==> config.mk <==
export PLATFORM = ihp-sg13g2
export DESIGN_NAME = clock_logic_delay_sched
export DESIGN_NICKNAME = d
export VERILOG_FILES = /design/src/rtl/clock_logic_delay_sched.sv
export SDC_FILE = /design/constraint.sdc
export NUM_CORES = 1
export LEC_CHECK = 0
export BUFFER_PORTS_ARGS = -buffer_cell sg13g2_buf_2
export CORE_MARGIN = 20
export CORE_UTILIZATION = 57
export CTS_CLUSTER_SIZE = 6
export DETAILED_ROUTE_END_ITERATION = 10
export PLACE_DENSITY_LB_ADDON = 0.12
export SYNTH_ARGS = -nofsm -noshare
export SYNTH_HDL_FRONTEND = slang
export SYNTH_SLANG_ARGS = --single-unit
==> constraint.sdc <==
create_clock -name clock -period 2.9 [get_ports clock]
set_input_delay 0.58 -clock clock [delete_from_list [all_inputs] [get_ports clock]]
set_output_delay 0.58 -clock clock [all_outputs]
set_load 0.02 [all_outputs]
==> src/rtl/clock_logic_delay_sched.sv <==
// rtl/clock_logic_delay_sched.sv - round-robin scheduler sharing one pulse delay line
// Completion slots are reserved at grant time so at most one delayed pulse finishes per cycle.
module clock_logic_delay_sched #(
  parameter int N_REQ = 4,
  parameter int DEPTH = 8,
  parameter int TAP_W = 4,
  parameter int ID_W  = 2
) (
  input  logic                     clock,
  input  logic                     resetn,
  input  logic [N_REQ-1:0]         req_i,
  input  logic [N_REQ*TAP_W-1:0]   req_tap_i,
  output logic [N_REQ-1:0]         req_ack_o,
  output logic [N_REQ-1:0]         req_err_o,
  output logic                     done_valid_o,
  output logic [ID_W-1:0]          done_id_o,
  output logic [DEPTH-1:0]         line_out_o,
  output logic                     busy_o
);

  localparam int DW = (DEPTH > 1) ? $clog2(DEPTH) : 1;

  // resv bit k-1 holds resv[k]: a completion is due k cycles from now
  logic [DEPTH-1:0] resv_q, resv_d;
  logic [ID_W-1:0]  slot_q [DEPTH];
  logic [ID_W-1:0]  slot_d [DEPTH];
  logic [DEPTH-1:0] line_q, line_d;
  logic             done_valid_q, done_valid_d;
  logic [ID_W-1:0]  done_id_q, done_id_d;
  logic [ID_W-1:0]  rr_q, rr_d;

  logic [N_REQ-1:0] legal;
  logic [N_REQ-1:0] elig;
  logic             ack_any;
  logic [ID_W-1:0]  win_id;
  logic [TAP_W-1:0] win_tap;

  always_comb begin
    logic [TAP_W-1:0] tap;
    logic [DW-1:0]    tidx;
    legal = '0;
    elig  = '0;
    for (int i = 0; i < N_REQ; i++) begin
      tap      = req_tap_i[i*TAP_W +: TAP_W];
      tidx     = DW'(tap - TAP_W'(1));
      legal[i] = (tap != '0) && (tap <= TAP_W'(DEPTH));
      elig[i]  = req_i[i] && legal[i] && !resv_q[tidx];
    end
  end

  assign req_err_o = req_i & ~legal;

  always_comb begin
    logic [ID_W-1:0] idx;
    ack_any   = 1'b0;
    win_id    = '0;
    win_tap   = '0;
    req_ack_o = '0;
    for (int o = 0; o < N_REQ; o++) begin
      idx = ID_W'((int'(rr_q) + o) % N_REQ);
      if (!ack_any && elig[idx]) begin
        ack_any = 1'b1;
        win_id  = idx;
        win_tap = req_tap_i[idx*TAP_W +: TAP_W];
      end
    end
    if (ack_any) req_ack_o[win_id] = 1'b1;
  end

  always_comb begin
    logic [DW-1:0] t;
    resv_d       = {1'b0, resv_q[DEPTH-1:1]};
    for (int j = 0; j < DEPTH - 1; j++) slot_d[j] = slot_q[j+1];
    slot_d[DEPTH-1] = '0;
    done_valid_d = resv_q[0];
    done_id_d    = slot_q[0];
    line_d       = {line_q[DEPTH-2:0], ack_any};
    rr_d         = rr_q;
    t            = DW'(win_tap - TAP_W'(2));
    if (ack_any) begin
      // Tap 1 completes on the very next cycle, bypassing the reservation map
      if (win_tap == TAP_W'(1)) begin
        done_valid_d = 1'b1;
        done_id_d    = win_id;
      end else begin
        resv_d[t] = 1'b1;
        slot_d[t] = win_id;
      end
      rr_d = ID_W'((int'(win_id) + 1) % N_REQ);
    end
  end

  always_ff @(posedge clock or negedge resetn) begin
    if (!resetn) begin
      resv_q       <= '0;
      line_q       <= '0;
      done_valid_q <= 1'b0;
      done_id_q    <= '0;
      rr_q         <= '0;
      for (int j = 0; j < DEPTH; j++) slot_q[j] <= '0;
    end else begin
      resv_q       <= resv_d;
      line_q       <= line_d;
      done_valid_q <= done_valid_d;
      done_id_q    <= done_id_d;
      rr_q         <= rr_d;
      for (int j = 0; j < DEPTH; j++) slot_q[j] <= slot_d[j];
    end
  end

  assign done_valid_o = done_valid_q;
  assign done_id_o    = done_id_q;
  assign line_out_o   = line_q;
  assign busy_o       = (|resv_q) | (|line_q);

endmodule
==> ihp-sg13g2_excerpts/config.mk <==
# Excerpt of ihp-sg13g2/config.mk
# The design's config.mk overrides what is set with ?=.
export DONT_USE_CELLS += \
sg13g2_lgcp_1 \
sg13g2_sighold \
sg13g2_slgcp_1 \
sg13g2_dfrbp_2
export MIN_ROUTING_LAYER    ?= Metal2
export MAX_ROUTING_LAYER    ?= Metal5
==> ihp-sg13g2_excerpts/tech.lef <==
# Excerpt of ihp-sg13g2/lef/sg13g2_tech.lef
LAYER Metal2
  TYPE ROUTING ;
  DIRECTION VERTICAL ;
  PITCH 0.48 ;
  WIDTH 0.20 ;
END Metal2
LAYER Metal3
  TYPE ROUTING ;
  DIRECTION HORIZONTAL ;
  PITCH 0.42 ;
  WIDTH 0.20 ;
END Metal3
LAYER Metal4
  TYPE ROUTING ;
  DIRECTION VERTICAL ;
  PITCH 0.48 ;
  WIDTH 0.20 ;
END Metal4
LAYER Metal5
  TYPE ROUTING ;
  DIRECTION HORIZONTAL ;
  PITCH 0.42 ;
  WIDTH 0.20 ;
END Metal5
# Excerpt of ihp-sg13g2/lef/sg13g2_stdcell.lef
SITE CoreSite
  CLASS CORE ;
  SIZE 0.48 BY 3.78 ;
END CoreSite
==> ihp-sg13g2_excerpts/setRC.tcl <==
# Excerpt of ihp-sg13g2/setRC.tcl
# Resistance in kohm and capacitance in pF, per um of wire. Final timing uses extracted values instead.
set_layer_rc -layer Metal2 -resistance 2.53519E-03 -capacitance 1.69121E-04
set_layer_rc -layer Metal3 -resistance 1.54329E-03 -capacitance 1.82832E-04
set_layer_rc -layer Metal4 -resistance 6.31424E-04 -capacitance 1.66454E-04
set_layer_rc -layer Metal5 -resistance 6.84051E-04 -capacitance 8.57431E-05
set_wire_rc -signal -resistance 2.07259E-03 -capacitance 1.73072E-04
set_wire_rc -clock -resistance 2.48603E-03 -capacitance 1.44812E-04
==> ihp-sg13g2_excerpts/cells.lib <==
/* An excerpt, not the whole library; the values are those that the flow read. It holds, for a
   selection of cell families, the type with the most instances after synthesis of the first run. It
   also covers part of the worst setup path after synthesis of the first run. Some of that path's
   arcs have their delay table, with only the index points near the path's slews and loads. Of an
   arc's conditions, only those that set its delay on the path are kept. The other tables are
   samples, cut to their first index points. Other cells, attributes and tables are omitted. */
/* ihp-sg13g2/lib/sg13g2_stdcell_typ_1p20V_25C.lib */
library (sg13g2_stdcell_typ_1p20V_25C) {
  delay_model : table_lookup;
  capacitive_load_unit (1,pf);
  leakage_power_unit : "1pW";
  time_unit : "1ns";
  voltage_unit : "1V";
  nom_temperature : 25;
  nom_voltage : 1.2;
  operating_conditions (sg13g2_stdcell_typ_1p20V_25C) {
    process : 1;
    temperature : 25;
    voltage : 1.2;
  }
  power_lut_template (POWER_7x7ds1) {
    variable_1 : input_transition_time;
    variable_2 : total_output_net_capacitance;
  }
  lu_table_template (TIMING_DELAY_7x7ds1) {
    variable_1 : input_net_transition;
    variable_2 : total_output_net_capacitance;
  }
  power_lut_template (passive_POWER_7x1ds1) {
    variable_1 : input_transition_time;
  }
  cell (sg13g2_a221oi_1) {
    area : 14.5152;
    pin (Y) {
      direction : "output";
      function : "!((A1*A2)+(B1*B2)+C1)";
      timing () {
        related_pin : "B1";
        timing_sense : negative_unate;
        timing_type : combinational;
        when : "(A1 * !A2 * B2 * !C1)";
        cell_fall (TIMING_DELAY_7x7ds1) {
          index_1 ("0.0186, 0.0966");
          index_2 ("0.001, 0.0234");
          values ( \
            "0.0456987, 0.140543", \
            "0.0772352, 0.182867" \
          );
        }
      }
    }
    pin (A1) {
      direction : "input";
      capacitance : 0.00296655;
      rise_capacitance : 0.00294125;
      fall_capacitance : 0.00299185;
    }
    pin (A2) {
      direction : "input";
      capacitance : 0.00300247;
      rise_capacitance : 0.00305076;
      fall_capacitance : 0.00295419;
    }
    pin (B1) {
      direction : "input";
      capacitance : 0.00292453;
      rise_capacitance : 0.00291621;
      fall_capacitance : 0.00293285;
    }
    pin (B2) {
      direction : "input";
      capacitance : 0.00302059;
      rise_capacitance : 0.00308525;
      fall_capacitance : 0.00295594;
    }
    pin (C1) {
      direction : "input";
      capacitance : 0.0028559;
      rise_capacitance : 0.00293337;
      fall_capacitance : 0.00277843;
    }
  }
  cell (sg13g2_and4_1) {
    area : 14.5152;
    pin (X) {
      direction : "output";
      function : "(A*B*C*D)";
      timing () {
        related_pin : "D";
        timing_sense : positive_unate;
        timing_type : combinational;
        cell_rise (TIMING_DELAY_7x7ds1) {
          index_1 ("0.0966, 0.174, 0.3294");
          index_2 ("0.001, 0.0234");
          values ( \
            "0.167619, 0.250848", \
            "0.188147, 0.272422", \
            "0.219707, 0.306693" \
          );
        }
      }
    }
    pin (A) {
      direction : "input";
      capacitance : 0.00236977;
      rise_capacitance : 0.0023564;
      fall_capacitance : 0.00238314;
    }
    pin (B) {
      direction : "input";
      capacitance : 0.00249579;
      rise_capacitance : 0.00253026;
      fall_capacitance : 0.00246131;
    }
    pin (C) {
      direction : "input";
      capacitance : 0.00249119;
      rise_capacitance : 0.00253497;
      fall_capacitance : 0.00244741;
    }
    pin (D) {
      direction : "input";
      capacitance : 0.00249915;
      rise_capacitance : 0.00255237;
      fall_capacitance : 0.00244592;
    }
  }
  cell (sg13g2_buf_1) {
    area : 7.2576;
    pin (X) {
      direction : "output";
      function : "A";
      timing () {
        related_pin : "A";
        timing_sense : positive_unate;
        timing_type : combinational;
        cell_rise (TIMING_DELAY_7x7ds1) {
          index_1 ("0.0186, 0.0966");
          index_2 ("0.001, 0.0234, 0.039, 0.0648");
          values ( \
            "0.0497009, 0.115315, 0.158891, 0.230819", \
            "0.0829743, 0.149228, 0.192875, 0.26469" \
          );
        }
      }
    }
    pin (A) {
      direction : "input";
      capacitance : 0.00226339;
      rise_capacitance : 0.00229273;
      fall_capacitance : 0.00223405;
    }
  }
  cell (sg13g2_dfrbpq_1) {
    area : 48.9888;
    cell_leakage_power : 510.516;
    pin (Q) {
      direction : "output";
      function : "IQ";
    }
    pin (CLK) {
      direction : "input";
      capacitance : 0.00276968;
      rise_capacitance : 0.00296935;
      fall_capacitance : 0.00253673;
      internal_power () {
        rise_power (passive_POWER_7x1ds1) {
          index_1 ("0.0186, 0.0966, 0.174");
          values ( \
            "0.0110468, 0.0106605, 0.0106869" \
          );
        }
      }
    }
    pin (D) {
      direction : "input";
      capacitance : 0.00141962;
      rise_capacitance : 0.00140953;
      fall_capacitance : 0.00142972;
    }
    pin (RESET_B) {
      direction : "input";
      capacitance : 0.00508666;
      rise_capacitance : 0.00509659;
      fall_capacitance : 0.00507838;
    }
    ff (IQ,IQN) {
      clear : "RESET_B'";
      clocked_on : "CLK";
      next_state : "D";
    }
  }
  cell (sg13g2_mux2_1) {
    area : 18.144;
    cell_leakage_power : 246.339;
    pin (X) {
      direction : "output";
      function : "(!S*A0)+(S*A1)";
      timing () {
        related_pin : "S";
        timing_sense : negative_unate;
        timing_type : combinational;
        when : "(A0 * !A1)";
        cell_fall (TIMING_DELAY_7x7ds1) {
          index_1 ("0.0186, 0.0966");
          index_2 ("0.001, 0.0234");
          values ( \
            "0.138607, 0.204684", \
            "0.171992, 0.237997" \
          );
        }
      }
      internal_power () {
        related_pin : "S";
        rise_power (POWER_7x7ds1) {
          index_1 ("0.0186, 0.0966");
          index_2 ("0.001, 0.0234, 0.039");
          values ( \
            "0.00907677, 0.00945737, 0.00948487", \
            "0.00898543, 0.00934673, 0.00940513" \
          );
        }
      }
    }
    pin (A0) {
      direction : "input";
      capacitance : 0.00278055;
      rise_capacitance : 0.00282301;
      fall_capacitance : 0.00273808;
    }
    pin (A1) {
      direction : "input";
      capacitance : 0.00288461;
      rise_capacitance : 0.0029269;
      fall_capacitance : 0.00284232;
    }
    pin (S) {
      direction : "input";
      capacitance : 0.00505031;
      rise_capacitance : 0.00509659;
      fall_capacitance : 0.00500403;
    }
  }
  cell (sg13g2_nand2_1) {
    area : 7.2576;
    cell_leakage_power : 81.2456;
    pin (Y) {
      direction : "output";
      function : "!(A*B)";
      timing () {
        related_pin : "B";
        timing_sense : negative_unate;
        timing_type : combinational;
        cell_fall (TIMING_DELAY_7x7ds1) {
          index_1 ("0.0186, 0.0966, 0.174");
          index_2 ("0.001, 0.0234");
          values ( \
            "0.0350609, 0.128175", \
            "0.0596944, 0.16506", \
            "0.0739712, 0.196359" \
          );
        }
      }
    }
    pin (A) {
      direction : "input";
      capacitance : 0.00288593;
      rise_capacitance : 0.00292764;
      fall_capacitance : 0.00284422;
    }
    pin (B) {
      direction : "input";
      capacitance : 0.00297812;
      rise_capacitance : 0.00309603;
      fall_capacitance : 0.0028602;
    }
  }
  cell (sg13g2_nor2_1) {
    area : 7.2576;
    cell_leakage_power : 82.9235;
    pin (Y) {
      direction : "output";
      function : "!(A+B)";
    }
    pin (A) {
      direction : "input";
      capacitance : 0.00304068;
      rise_capacitance : 0.00301218;
      fall_capacitance : 0.00306918;
    }
    pin (B) {
      direction : "input";
      capacitance : 0.00291906;
      rise_capacitance : 0.00299277;
      fall_capacitance : 0.00284534;
    }
  }
  cell (sg13g2_nor3_1) {
    area : 9.072;
    pin (Y) {
      direction : "output";
      function : "!(A+B+C)";
      timing () {
        related_pin : "B";
        timing_sense : negative_unate;
        timing_type : combinational;
        cell_rise (TIMING_DELAY_7x7ds1) {
          index_1 ("0.0186, 0.0966");
          index_2 ("0.001, 0.0234");
          values ( \
            "0.0713288, 0.270165", \
            "0.0964829, 0.298894" \
          );
        }
      }
    }
    pin (A) {
      direction : "input";
      capacitance : 0.00301098;
      rise_capacitance : 0.00297013;
      fall_capacitance : 0.00305182;
    }
    pin (B) {
      direction : "input";
      capacitance : 0.00302226;
      rise_capacitance : 0.00301265;
      fall_capacitance : 0.00303188;
    }
    pin (C) {
      direction : "input";
      capacitance : 0.00289876;
      rise_capacitance : 0.00297618;
      fall_capacitance : 0.00282134;
    }
  }
  cell (sg13g2_o21ai_1) {
    area : 9.072;
    pin (Y) {
      direction : "output";
      function : "!((A1+A2)*B1)";
      timing () {
        related_pin : "B1";
        timing_sense : negative_unate;
        timing_type : combinational;
        when : "(!A1 * A2)";
        cell_rise (TIMING_DELAY_7x7ds1) {
          index_1 ("0.0186, 0.0966");
          index_2 ("0.001, 0.0234");
          values ( \
            "0.0262113, 0.103863", \
            "0.049992, 0.147256" \
          );
        }
      }
    }
    pin (A1) {
      direction : "input";
      capacitance : 0.00337155;
      rise_capacitance : 0.00346418;
      fall_capacitance : 0.00327892;
    }
    pin (A2) {
      direction : "input";
      capacitance : 0.0033406;
      rise_capacitance : 0.00352754;
      fall_capacitance : 0.00315366;
    }
    pin (B1) {
      direction : "input";
      capacitance : 0.00320963;
      rise_capacitance : 0.00329962;
      fall_capacitance : 0.00311964;
    }
  }
}
======== Yosys cells after proc, flatten, opt, wreduce, memory -nomap -nowiden ========
Index checks and enable logic that the tools add are counted.
word-level totals
  word-level logic and storage cells ...... 125
  output and inout port bits .............. 20
  bits of input ports ..................... 22
  bits in registers ....................... 37
operators by class
  shifts and indexed selects .............. 4
  magnitude comparators ................... 18
  reductions and logical operators ........ 31
  eq/ne operators ......................... 1
  multiplexer cells ....................... 44
  bitwise gates (word level) .............. 5
  add/sub/neg operators ................... 9
operator list
  operator                                                               number
  16-bit by 5-bit variable part select with 4-bit output                 4
  16-bit two-way mux                                                     2
  3-bit by 4-bit < comparator with 1-bit output (second input constant)  5
  4-bit two-way mux                                                      5
  1-bit logical AND                                                      18
  16-bit bitwise mux                                                     1
  4-bit less-or-equal comparator (second input constant)                 4
  1-bit two-way mux                                                      16
  8-bit two-way mux                                                      2
  4-bit nonzero test                                                     4
  8-bit OR reduction                                                     2
  2-bit by 3-bit < comparator with 1-bit output (second input constant)  5
  2-bit two-way mux                                                      7
  1-bit binary-select mux with 3-bit select                              4
  3-bit by 1-bit subtractor with 3-bit output (second input constant)    4
  1-bit binary-select mux with 2-bit select                              4
  7-bit by 8-bit bitwise OR with 8-bit output                            1
  1-bit zero test                                                        7
  2-bit demux with 3-bit select                                          1
  2-bit by 1-bit adder with 2-bit output (second input constant)         2
  2-bit adder (second input constant)                                    2
  4-bit bitwise AND                                                      1
  4-bit by 1-bit == test with 1-bit output (second input constant)       1
  4-bit greater-or-equal comparator (second input constant)              1
  other kinds (9)                                                        9

======== Logic depth before layout (Yosys ltp) ========
Gate-level depths: netlist of the first run.
  depth after elaboration ................. 26
  mapped depth ............................ 12
  gate-level depth less buffers ........... 10

======== Least setup slack after synthesis of the first run ========
No wires, ideal clock.
  path kind ............................... input port to output port
  start point ............................. input port req_tap_i[8]
  end point ............................... output port req_ack_o[0]
  arrival ................................. 1.952 ns
  path slack .............................. 0.368 ns
  data required time ...................... 2.320 ns
  path buffers ............................ 4
  stages on the path ...................... 11
  path through ............................ mux2_1 a221oi_1 and4_1 buf_4 buf_1 nand2_1 o21ai_1 a221oi_1 buf_2 buf_4 nor3_1
on the way
  word-level cells in the longest chain between the ends .. 22
  elaborated cells on any way between the ends .. 37
  classes of those cells .................. 1 x add/sub; 3 x order compare; 21 x mux; 12 x reduce/logical
RTL lines
  element                                                                                                                                                     RTL line  source
  start: declaration                                                                                                                                          12        input logic [N_REQ*TAP_W-1:0] req_tap_i,
  3-bit by 1-bit subtractor with 3-bit output                                                                                                                 45        tidx = DW'(tap - TAP_W'(1));
  1-bit binary-select mux with 3-bit select                                                                                                                   47        elig[i] = req_i[i] && legal[i] && !resv_q[tidx];
  1-bit two-way mux (not written as such)                                                                                                                     47
  1-bit zero test                                                                                                                                             47
  1-bit logical AND (*)                                                                                                                                       47
  1-bit binary-select mux with 2-bit select                                                                                                                   61        if (!ack_any && elig[idx]) begin
  1-bit two-way mux (not written as such)                                                                                                                     61
  1-bit two-way mux                                                                                                                                           61
  [... 6 more ...]                                                                                                                                            --
  1-bit zero test                                                                                                                                             61
  1-bit logical AND                                                                                                                                           61
  2-bit two-way mux                                                                                                                                           61
  2-bit by 3-bit < comparator with 1-bit output (not written as such) / 2-bit by 1-bit greater-or-equal comparator with 1-bit output (equally long branches)  67        if (ack_any) req_ack_o[win_id] = 1'b1;
  1-bit logical AND (not written as such)                                                                                                                     67
  1-bit two-way mux (not written as such)                                                                                                                     67
  1-bit demux with 2-bit select                                                                                                                               67
  4-bit two-way mux (*)                                                                                                                                       67
  end: declaration                                                                                                                                            13        output logic [N_REQ-1:0] req_ack_o,
Mark *: on every way between the ends. The rest lies on a longest branch, timed or not. The select of a mux whose other input is x is not followed.

======== Final worst setup path of the first run ========
  start point ............................. input port req_tap_i[5]
  end point ............................... output port req_ack_o[1]
The elaborated chain is that of the path after synthesis.

======== Cells and area after synthesis of the first run, for the excerpt's cell types ========
cells by type
  cell              number  area of all instances (um^2)
  dfrbpq_1          34      1,665.6
  mux2_1            30      544.3
  nand2_1           20      145.2
  nor2_1            15      108.9
  nor3_1            13      117.9
  o21ai_1           12      108.9
  a221oi_1          8       116.1
  buf_1             2       14.5
  and4_1            1       14.5
  other types (26)  134     1,529.2
  total             269     4,365.1

======== Slew, load and delay along the worst setup path after synthesis of the first run ========
No wires, ideal clock.
start of the path
  path kind ............................... input port to output port
  arrival at the input port ............... 0.5800 ns
arcs
  cell      pins     edge in and out  input slew (ns)  load (pF)  arc delay (ns)  arrival at the output (ns)
  mux2_1    S to X   rise to fall     0.0000           0.0030     0.1365          0.7165
  a221oi_1  A1 to Y  fall to rise     0.0361           0.0026     0.1271          0.8436
  and4_1    D to X   rise to rise     0.1017           0.0094     0.2003          1.0439
  buf_4     A to X   rise to rise     0.0638           0.0286     0.1178          1.1617
  buf_1     A to X   rise to rise     0.0468           0.0306     0.1478          1.3095
  nand2_1   B to Y   rise to fall     0.1330           0.0031     0.0771          1.3867
  o21ai_1   B1 to Y  fall to rise     0.0437           0.0029     0.0411          1.4277
  a221oi_1  B1 to Y  rise to fall     0.0682           0.0026     0.0729          1.5006
  buf_2     A to X   fall to fall     0.0828           0.0174     0.1132          1.6138
  buf_4     A to X   fall to fall     0.0411           0.0273     0.0915          1.7054
  nor3_1    B to Y   fall to rise     0.0361           0.0200     0.2463          1.9517
end of the path
  arrival ................................. 1.9517 ns
  data required time ...................... 2.3200 ns
  path slack .............................. 0.3683 ns

==> results.sh, run 1 <==
export IMPL_status="finished clean"
export IMPL_synth_comb_area_leader="simple AND/OR/NAND/NOR gates"
export IMPL_syn_instance_count=269
export IMPL_post_route_min_period_ns=2.70
export IMPL_ys_seq_area_share_pct=38.2
export IMPL_grt_start_max_net_pins=9
export IMPL_cts_setup_buffers=0
export IMPL_die_area_sq_um=16300
export IMPL_ir_worst_vdd_mv=2.75
export IMPL_via_count=2221
export IMPL_hold_viol=0
export IMPL_routed_wl_um=9180
export IMPL_synthSimpleGateAreaFrac_pct=28.3
export IMPL_yosysWarnings=1
export IMPL_ant_nets=0
export IMPL_ys_types=35
export IMPL_cts_tree="built"
export IMPL_final_nets=352
export IMPL_numCtsBuffers=9
export IMPL_multi_input_area_sq_um=2470
export IMPL_crit_required_ns=2.32
export IMPL_layout_drive_gt1_share_pct=18.0
export IMPL_drt_metal2_wl_um=4570
export IMPL_ys_ff_latch=34
export IMPL_place_inst=319
export IMPL_setup_violations=0
export IMPL_period_share_pct=93.0
export IMPL_firstDrtPassIters=4
export IMPL_stdcell_count=334
export IMPL_taps=0
export IMPL_drv_fanout=0
export IMPL_worstSetupEndpointType="primary output"
export IMPL_grt_usage_pct=7.93
export IMPL_gp_congestion=0.536
export IMPL_ctsHtreeMaxLevel=3
export IMPL_post_route_util_pct=67.5
export IMPL_rsz0062_at_grt="no"
export IMPL_dp_hpwl_um=7260
export IMPL_hold_class="reg2reg"
export IMPL_worstSetupEndpoint="req_ack_o[1]"
export IMPL_reg2reg_from="resv_q[1]$_DFF_PN0_"
export IMPL_ctsResizeCount=0
export IMPL_crit_path_max_fanout=7
export IMPL_tightest_slew_ns=0.458
export IMPL_max_cap_violations=0
export IMPL_p_leak_nw=170
export IMPL_fin_tns_setup_ns=0
export IMPL_final_fill_count=371
export IMPL_fin_skew_ns=0.00284
export IMPL_floorplan_rows=22
export IMPL_final_max_slew_viol_count=0
export IMPL_area_delta_synth_final_pct=11.8
export IMPL_antenna_found_initial=0
export IMPL_avgSynthCellArea_sq_um=16.2
export IMPL_postCtsHoldBufs=0
export IMPL_relSlewSlack_pct=81.7
export IMPL_ys_flop_type="dfrbpq_1"
export IMPL_insertedDiodeCount=0
export IMPL_viasPerCell=6.65
export IMPL_wl_per_cell_um=27.5
export IMPL_synthMuxAreaShare_pct=16.0
export IMPL_core_area_sq_um=7220
export IMPL_metal4_length_um=157
export IMPL_reg2regPathDepth=10
export IMPL_cp_arrival_ns=2.12
export IMPL_die_y_um=128
export IMPL_grt_first_pass_wirelength_um=14400
export IMPL_p_per_area_nw_per_um2=422
export IMPL_root_buffer="buf_4"
export IMPL_overflow=0
export IMPL_syn_cell_area_sq_um=4370
export IMPL_critPathLaunch="req_tap_i[5]"
export IMPL_wl_metal3_um=4450
export IMPL_path_clk_slew_ns=0.04
export IMPL_crit_type="in2out"
export IMPL_synth_nets=291
export IMPL_pin_count=42
export IMPL_cts_sinks=34
export IMPL_drc=0
export IMPL_worst_setup_path_start_kind="input pin"
export IMPL_synth_compound_area_share_pct=10.6
export IMPL_synth_xor_area_share_pct=1.66
export IMPL_die_width_um=128
export IMPL_grt_pass1_vias=2268
export IMPL_cts_path_max_buffers=2
export IMPL_regToRegSetupSlack_ns=0.51
export IMPL_worstReg2RegEnd="slot_q[12]$_DFF_PN0_"
export IMPL_insertion_delay_ns=0.21
export IMPL_final_seq_area_sq_um=1670
export IMPL_fmax_mhz=371
export IMPL_start_util_pct=60.4
export IMPL_drt_iter0_drc=279
export IMPL_portBuffers=41
cells in the final DEF (no fill, tap or decap), drive strengths merged, types with 2 or more instances in the layout:
master,netlist,routed
nor2b,11,11
nor2,16,16
nand2,20,20
o21ai,12,12
and2,14,14
inv,7,13
nor4,6,6
a221oi,8,8
nand4,6,6
or3,2,2
dfrbpq,34,34
a21oi,11,11
and4,2,2
a21o,4,4
mux4,3,3
a22oi,8,8
buf,14,73
nand3,18,18
and3,5,5
nand3b,3,3
mux2,32,32
nand2b,8,8
or2,3,3
nor3,16,16
xnor2,4,4
power by group:
group / total (mW) / internal, mW / switching (mW)
Combinational: 0.858 / 0.399 / 0.459
Sequential: 0.979 / 0.875 / 0.104
Clock: 0.223 / 0.120 / 0.104
flip-flops by register name (all words and copies together) (netlist names):
signal	cells
slot_q	14
line_out_o	8
resv_q	7
done_id_o	2
rr_q	2
done_valid_o	1
routing by layer:
| metal | part of all wire, % | vias to the layer above | track usage [%] |
|---|---|---|---|
| Metal5 | 0 | - | 0 |
| Metal3 | 48 | 44 | 13.6 |
| Metal1 | - | 1135 | - |
| Metal2 | 50 | 1042 | 18.7 |
| Metal4 | 1.7 | 0 | 0.0589 |
cell families after synthesis:
group	count (synthesis)
AND/OR/NAND/NOR	131
AO/OA/AOI/OAI	43
multiplexers	35
flip-flops	34
buffers and inverters	21
XOR/XNOR	5
how the worst min path moves through the flow:
stage / slack (ns) / start / cells past startpoint / endpoint
global placement: 0.21 / line_out_o[6]$_DFF_PN0_ / 0 / line_out_o[7]$_DFF_PN0_
global route: 0.23 / line_out_o[0]$_DFF_PN0_ / 0 / line_out_o[1]$_DFF_PN0_
detailed placement: 0.21 / line_out_o[0]$_DFF_PN0_ / 0 / line_out_o[1]$_DFF_PN0_
CTS: 0.22 / line_out_o[0]$_DFF_PN0_ / 0 / line_out_o[1]$_DFF_PN0_
finish: 0.22 / line_out_o[0]$_DFF_PN0_ / 0 / line_out_o[1]$_DFF_PN0_
floorplan: 0.26 / line_out_o[1]$_DFF_PN0_ / 0 / line_out_o[2]$_DFF_PN0_
per-stage QoR:
step                      cell area, sq um  total power [mW]  setup WS (ns)  hold slack [ns]
final                                 4880              2.06          0.204            0.221
after global routing                  4880              2.16         0.0592            0.229
after CTS                             4880              2.06          0.197            0.223
after detailed placement              4720              1.83         0.0857            0.213
after global placement                4720              1.82          0.162            0.212
after floorplan                       4370              1.62          0.368            0.260
area by class of cell:
| cell class | count | share of cell area, % |
|---|---|---|
| Clock buffer | 9 | 2.68 |
| Clock inverter | 6 | 0.669 |
| Multi-Input combinational cell | 214 | 50.7 |
| Inverter | 7 | 0.781 |
| Timing Repair Buffer | 64 | 11.1 |
| Sequential cell | 34 | 34.1 |
cells in the mapped netlist (all sizes together) (4+ instances only):
library cell,number,area (sq um)
a21o,4,50.8
a21oi,11,99.8
a221oi,8,116
a22oi,8,86.8
and2,14,127
and3,5,63.5
buf,14,191
dfrbpq,34,1670
inv,7,38.1
mux2,32,584
nand2,20,145
nand2b,8,72.6
nand3,18,163
nand4,6,65.3
nor2,16,120
nor2b,11,99.8
nor3,16,167
nor4,6,76.2
o21ai,12,109
xnor2,4,58.1
worst max-delay path: stages:
cell	delay (ns)
buf_2	0.10
nor3_2	0.14
nand3_1	0.19
a221oi_1	0.27
nor2_2	0.11
a221oi_1	0.42
nor2b_1	0.19
buf_2	0.11
(Power assumes the default switching activity.)
==> run 2: changes to the inputs <==
CORE_UTILIZATION = 52   (was 57)
PLACE_DENSITY = 0.75   (was not set)
PLACE_DENSITY_LB_ADDON = not set   (was 0.12)
clock period = 2.3 ns   (was 2.9 ns; I/O delays follow)
==> run 2 against run 1 <==
Final cell count is 30% higher; global-route usage about the same; clock-buffer cell count stayed put; wire length increased by 12%; combinational power is 57% higher; worst setup slack got worse by 0.15 ns; highest routed layer unchanged.
==> results.sh, run 2 (synthesized netlist as in run 1, its figures left out) <==
export IMPL_via_count=2647
export IMPL_ant_nets=0
export IMPL_ir_worst_vdd_mv=4.18
export IMPL_crit_path_max_fanout=5
export IMPL_fmax_mhz=446
export IMPL_mostFrequentLayoutCell="buf_1"
export IMPL_hold_viol=0
export IMPL_setup_violations=0
export IMPL_root_buffer="buf_4"
export IMPL_tightest_slew_ns=0.278
export IMPL_cp_arrival_ns=1.78
export IMPL_max_cap_violations=0
export IMPL_cts_sinks=34
export IMPL_insertedDiodeCount=0
export IMPL_wl_per_cell_um=23.6
export IMPL_dp_hpwl_um=7770
export IMPL_layout_setup_ws_ns=0.0554
export IMPL_crit_cells=11
export IMPL_crit_type="in2out"
export IMPL_start_util_pct=55.1
export IMPL_post_route_min_period_ns=2.24
export IMPL_hold_class="reg2reg"
export IMPL_cts_tree="built"
export IMPL_antenna_found_initial=0
export IMPL_timing_critical_path_cells="buf_2 -> mux2_1 -> a221oi_1 -> and4_2 -> buf_8 -> buf_2 -> buf_8 -> a21oi_2 -> nor2_2 -> nor2b_1 -> buf_2"
export IMPL_p_per_area_nw_per_um2=489
export IMPL_max_stage_delay_ns=0.27
export IMPL_cts_path_max_buffers=2
export IMPL_reg2regPathDepth=15
export IMPL_taps=0
export IMPL_path_common_cell="buf_2"
export IMPL_portBuffers=41
export IMPL_viasPerCell=6.10
export IMPL_preCtsSetupSlack_ns=-0.111
export IMPL_placed_area_sq_um=5270
export IMPL_relSlewSlack_pct=88.9
export IMPL_layout_common_cells="buf_1 (95), buf_2 (58), dfrbpq_1 (34)"
export IMPL_die_y_um=132
export IMPL_status="finished clean"
export IMPL_worst_setup_path_start_kind="input pin"
export IMPL_grt_usage_pct=7.95
export IMPL_drc=0
export IMPL_metal2_usage_pct=19.6
export IMPL_insertion_delay_ns=0.22
export IMPL_grt_use_metal3_pct=12.9
export IMPL_min_path_cells=0
export IMPL_crit_required_ns=1.84
export IMPL_die_area_sq_um=17300
export IMPL_rsz0062_at_grt="yes"
export IMPL_numCtsBuffers=9
export IMPL_busiest_layer="Metal2"
export IMPL_core_area_sq_um=7930
export IMPL_grt_first_pass_wirelength_um=15700
export IMPL_floorplan_rows=23
export IMPL_crit_family="simple AND/OR/NAND/NOR gates"
export IMPL_ctsHtreeMaxLevel=3
export IMPL_pin_count=42
export IMPL_gp_congestion=0.502
export IMPL_firstDrtPassIters=4
export IMPL_drt_iter0_drc=198
export IMPL_overflow=0
export IMPL_p_leak_nw=171
export IMPL_crit_buf_inv=5
export IMPL_fin_area_sq_um=5850
export IMPL_fin_skew_ns=0.00445
export IMPL_grt_pass1_vias=2536
export IMPL_hold_ws_ns=0.220
export IMPL_layout_drive_gt1_share_pct=23.0
export IMPL_path_clk_slew_ns=0.04
export IMPL_routed_wl_um=10300
export IMPL_grtUsagemetal4_pct=0.189
export IMPL_grt_start_max_net_pins=9
export IMPL_final_fill_count=362
export IMPL_largest_register="slot_q"
export IMPL_area_delta_synth_final_pct=34.0
export IMPL_worstSetupEndpointType="primary output"
export IMPL_largest_reg_flops=14
export IMPL_final_max_slew_viol_count=0
export IMPL_final_nets=452
export IMPL_die_width_um=132
export IMPL_cp_slowest_cell="and4_2"
export IMPL_drv_fanout=0
export IMPL_period_share_pct=97.6
[run 2: cell types whose count changed in the layout (fill, tap and decap cells not counted), moves of 4 or more]
| cell | delta |
|---|---|
| nor3_1 | -4 |
| buf_1 | +73 |
| buf_8 | +5 |
| buf_4 | +5 |
| nor3_2 | +4 |
| buf_2 | +16 |
[run 2: worst register-to-register path, delay by kind of cell (launching register included)]
family	cells	stage delay, ns
mux	2	0.33
buf+inv	5	0.50
compound gates	2	0.28
simple gates	6	0.70
flops	1	0.24
[run 2: final timing paths]
check / start / to / slack, ns
min in group asynchronous: resetn / slot_q[15]$_DFF_PN0_ / 0.47
setup / recovery: req_tap_i[8] / req_ack_o[2] / 0.06
hold reg to reg: line_out_o[1]$_DFF_PN0_ / line_out_o[2]$_DFF_PN0_ / 0.22
hold / removal: line_out_o[1]$_DFF_PN0_ / line_out_o[2]$_DFF_PN0_ / 0.22
setup reg to reg: resv_q[0]$_DFF_PN0_ / slot_q[10]$_DFF_PN0_ / 0.13
max in group asynchronous: resetn / slot_q[2]$_DFF_PN0_ / 1.42
[run 2: power breakdown]
part	internal (mW)	switching [mW]
Combinational	0.692	0.657
Sequential	1.10	0.118
Clock	0.151	0.137
Total	1.95	0.912
[run 2: area by class of cell]
type,count,area (sq um),share of cell area [%]
sequential,34,1670,28.5
clock inverter,6,32.7,0.558
multi-input combinational,214,2530,43.3
clock buffer,9,131,2.23
inverter,7,38.1,0.652
timing repair buffer,164,1450,24.8
[run 2: repair_timing]
action,in CTS,in global routing
pin swaps,5,26
hold buffers,0,0
gates resized for setup,2,26
endpoints found under the setup margin,4,28
hold endpoints to repair,0,0
setup buffers,16,20
[run 2: per-stage QoR]
stage                     util, %  TNS, ns  instances  total power, mW
final                        73.8        0        434             2.86
after global routing         73.8   -0.233        434             3.01
after CTS                    70.1        0        417             2.78
after detailed placement     66.5    -1.89        386             2.45
after global placement       66.5   -0.578        386             2.42
after floorplan                 -        0        269             2.04
[run 2: metal layers]
| layer | routed length [um] | vias to the layer above |
|---|---|---|
| Metal5 | 0 | - |
| Metal3 | 4390 | 147 |
| Metal4 | 718 | 0 |
| Metal1 | - | 1333 |
| Metal2 | 5150 | 1167 |
==> run 3: changes to the inputs <==
CAP_MARGIN = 30   (was not set)
CORE_UTILIZATION = 53   (was 52)
CTS_BUF_LIST = sg13g2_buf_8   (was not set)
PLACE_DENSITY = 0.76   (was 0.75)
==> run 3 against run 2 <==
The run now ends with negative setup slack unresolved; sequential cell count stayed put; sequential power barely moved; clock skew decreased by 0.0019 ns; global-route usage up 0.21 points; final cell count decreased by 0.69%; non-clock buffer count shrank 3; clock-buffer cell count unchanged; total power up 7.8%; die area down 1.3%; utilization increased by 1.5 points; largest power group unchanged; highest routed layer unchanged.
==> results.sh, run 3 (synthesized netlist as in run 1, its figures left out) <==
export IMPL_metal4_length_um=516
export IMPL_cp_arrival_ns=1.86
export IMPL_cts_sinks=34
export IMPL_mostFrequentLayoutCell="buf_1"
export IMPL_insertion_delay_ns=0.17
export IMPL_ant_nets=0
export IMPL_firstDrtPassIters=4
export IMPL_cts_tree="built"
export IMPL_grt_usage_pct=8.16
export IMPL_power_share_sequential_pct=39.7
export IMPL_place_inst=389
export IMPL_drt_iter0_drc=157
export IMPL_relSlewSlack_pct=89.9
export IMPL_final_max_slew_viol_count=0
export IMPL_die_width_um=131
export IMPL_wl_metal3_um=4540
export IMPL_period_share_pct=101
export IMPL_area_delta_synth_final_pct=35.2
export IMPL_layout_setup_ws_ns=-0.0168
export IMPL_violations="negative setup slack"
export IMPL_final_fill_count=354
export IMPL_root_buffer="buf_8"
export IMPL_postCtsHoldBufs=0
export IMPL_post_route_util_pct=75.3
export IMPL_routed_wl_um=10500
export IMPL_setup_violations=2
export IMPL_floorplan_rows=23
export IMPL_combPwrFrac_pct=45.5
export IMPL_grt_start_max_net_pins=9
export IMPL_layout_drive_gt1_share_pct=21.3
export IMPL_tightest_slew_ns=0.252
export IMPL_overflow=0
export IMPL_via_count=2600
export IMPL_power_switching_mw=0.966
export IMPL_drv_fanout=0
export IMPL_largest_reg_flops=14
export IMPL_die_y_um=131
export IMPL_core_area_sq_um=7850
export IMPL_start_util_pct=55.6
export IMPL_post_route_min_period_ns=2.32
export IMPL_largest_register="slot_q"
export IMPL_portBuffers=41
export IMPL_taps=0
export IMPL_p_per_area_nw_per_um2=522
export IMPL_status="complete, but fails checks"
export IMPL_internal_power_mw=2.12
export IMPL_pin_count=42
export IMPL_reg2regPathDepth=12
export IMPL_crit_required_ns=1.84
export IMPL_min_path_cells=0
export IMPL_p_clk_share_pct=14.8
export IMPL_fin_skew_ns=0.00260
export IMPL_fin_tns_setup_ns=-0.0228
export IMPL_dp_hpwl_um=7840
export IMPL_grt_first_pass_wirelength_um=16000
export IMPL_worstSetupEndpointType="primary output"
export IMPL_ctsHtreeMaxLevel=3
export IMPL_crit_type="in2out"
export IMPL_ir_worst_vdd_mv=4.79
export IMPL_max_cap_violations=0
export IMPL_drc=0
export IMPL_insertedDiodeCount=0
export IMPL_numCtsBuffers=9
export IMPL_wl_per_cell_um=24.5
export IMPL_hold_class="reg2reg"
export IMPL_cts_path_max_buffers=2
export IMPL_die_area_sq_um=17100
export IMPL_final_nets=449
export IMPL_path_clk_slew_ns=0.02
export IMPL_gp_congestion=0.541
export IMPL_p_leak_nw=165
export IMPL_drt_metal2_wl_um=5490
export IMPL_antenna_found_initial=0
export IMPL_switching_share_pct=31.3
export IMPL_rsz0062_at_grt="yes"
export IMPL_worst_setup_path_start_kind="input pin"
export IMPL_grt_pass1_vias=2557
export IMPL_hold_ws_ns=0.219
export IMPL_layout_common_cells="buf_1 (97), buf_2 (53), dfrbpq_1 (34)"
export IMPL_hold_viol=0
export IMPL_crit_path_max_fanout=5
export IMPL_stdcell_count=431
export IMPL_fmax_mhz=432
export IMPL_viasPerCell=6.03
run 3: cell types whose count changed in the layout (fill, tap and decap cells not counted), sizes merged:
cell / change
buf: -3
run 3: final cells by class:
class	count	area [sq um]	area share, %
Clock buffer	9	212	3.60
Sequential cell	34	1670	28.2
Timing Repair Buffer	161	1440	24.4
Clock inverter	6	32.7	0.553
Inverter	7	38.1	0.645
Multi-Input combinational cell	214	2510	42.6
run 3: layer usage:
metal | part of all wire (%) | track usage [%]
Metal2 | 52 | 20.7
Metal3 | 43 | 12.6
Metal4 | 4.9 | 0.411
Metal5 | 0 | 0
run 3: what timing repair did:
item,CTS,global route
pin swaps,3,26
cloned,0,0
endpoints found under the setup margin,4,27
setup buffers,7,23
resized for setup,3,22
run 3: worst paths after layout:
| check | slack (ns) | endpoint | start |
|---|---|---|---|
| setup / recovery | -0.02 | req_ack_o[2] | req_tap_i[1] |
| hold / removal | 0.22 | line_out_o[2]$_DFF_PN0_ | line_out_o[1]$_DFF_PN0_ |
| setup reg to reg | 0.16 | slot_q[10]$_DFF_PN0_ | resv_q[2]$_DFF_PN0_ |
| hold reg to reg | 0.22 | line_out_o[2]$_DFF_PN0_ | line_out_o[1]$_DFF_PN0_ |
| max in group asynchronous | 1.26 | slot_q[5]$_DFF_PN0_ | resetn |
| min in group asynchronous | 0.51 | done_id_o[1]$_DFF_PN0_ | resetn |
run 3: worst max-delay path, cell delays in order:
cell      delay, ns
buf_16         0.05
mux2_1         0.15
a221oi_1       0.19
nand3_1        0.20
buf_2          0.16
nor2_2         0.07
buf_2          0.09
nor2_2         0.04
nor2_2         0.05
a221oi_1       0.05
buf_2          0.12
buf_1          0.07
nor2b_1        0.05
buf_2          0.11
run 3: per-stage QoR:
step                power [mW]  instance area (sq um)  setup slack [ns]
CTS                       2.93                   5580          -0.00538
floorplan                 2.04                   4370           0.00831
detailed placement        2.45                   5270            -0.116
finish                    3.08                   5900           -0.0168
global placement          2.42                   5270           -0.0843
global route              3.22                   5900            -0.101
run 3: power by group through the flow:
stage | logic, mW | clock network, mW | registers, mW
floorplan | 0.821 | 0 | 1.22
global placement | 1.20 | 0 | 1.22
detailed placement | 1.23 | 0 | 1.22
CTS | 1.25 | 0.460 | 1.22
global route | 1.51 | 0.480 | 1.24
finish | 1.40 | 0.456 | 1.22
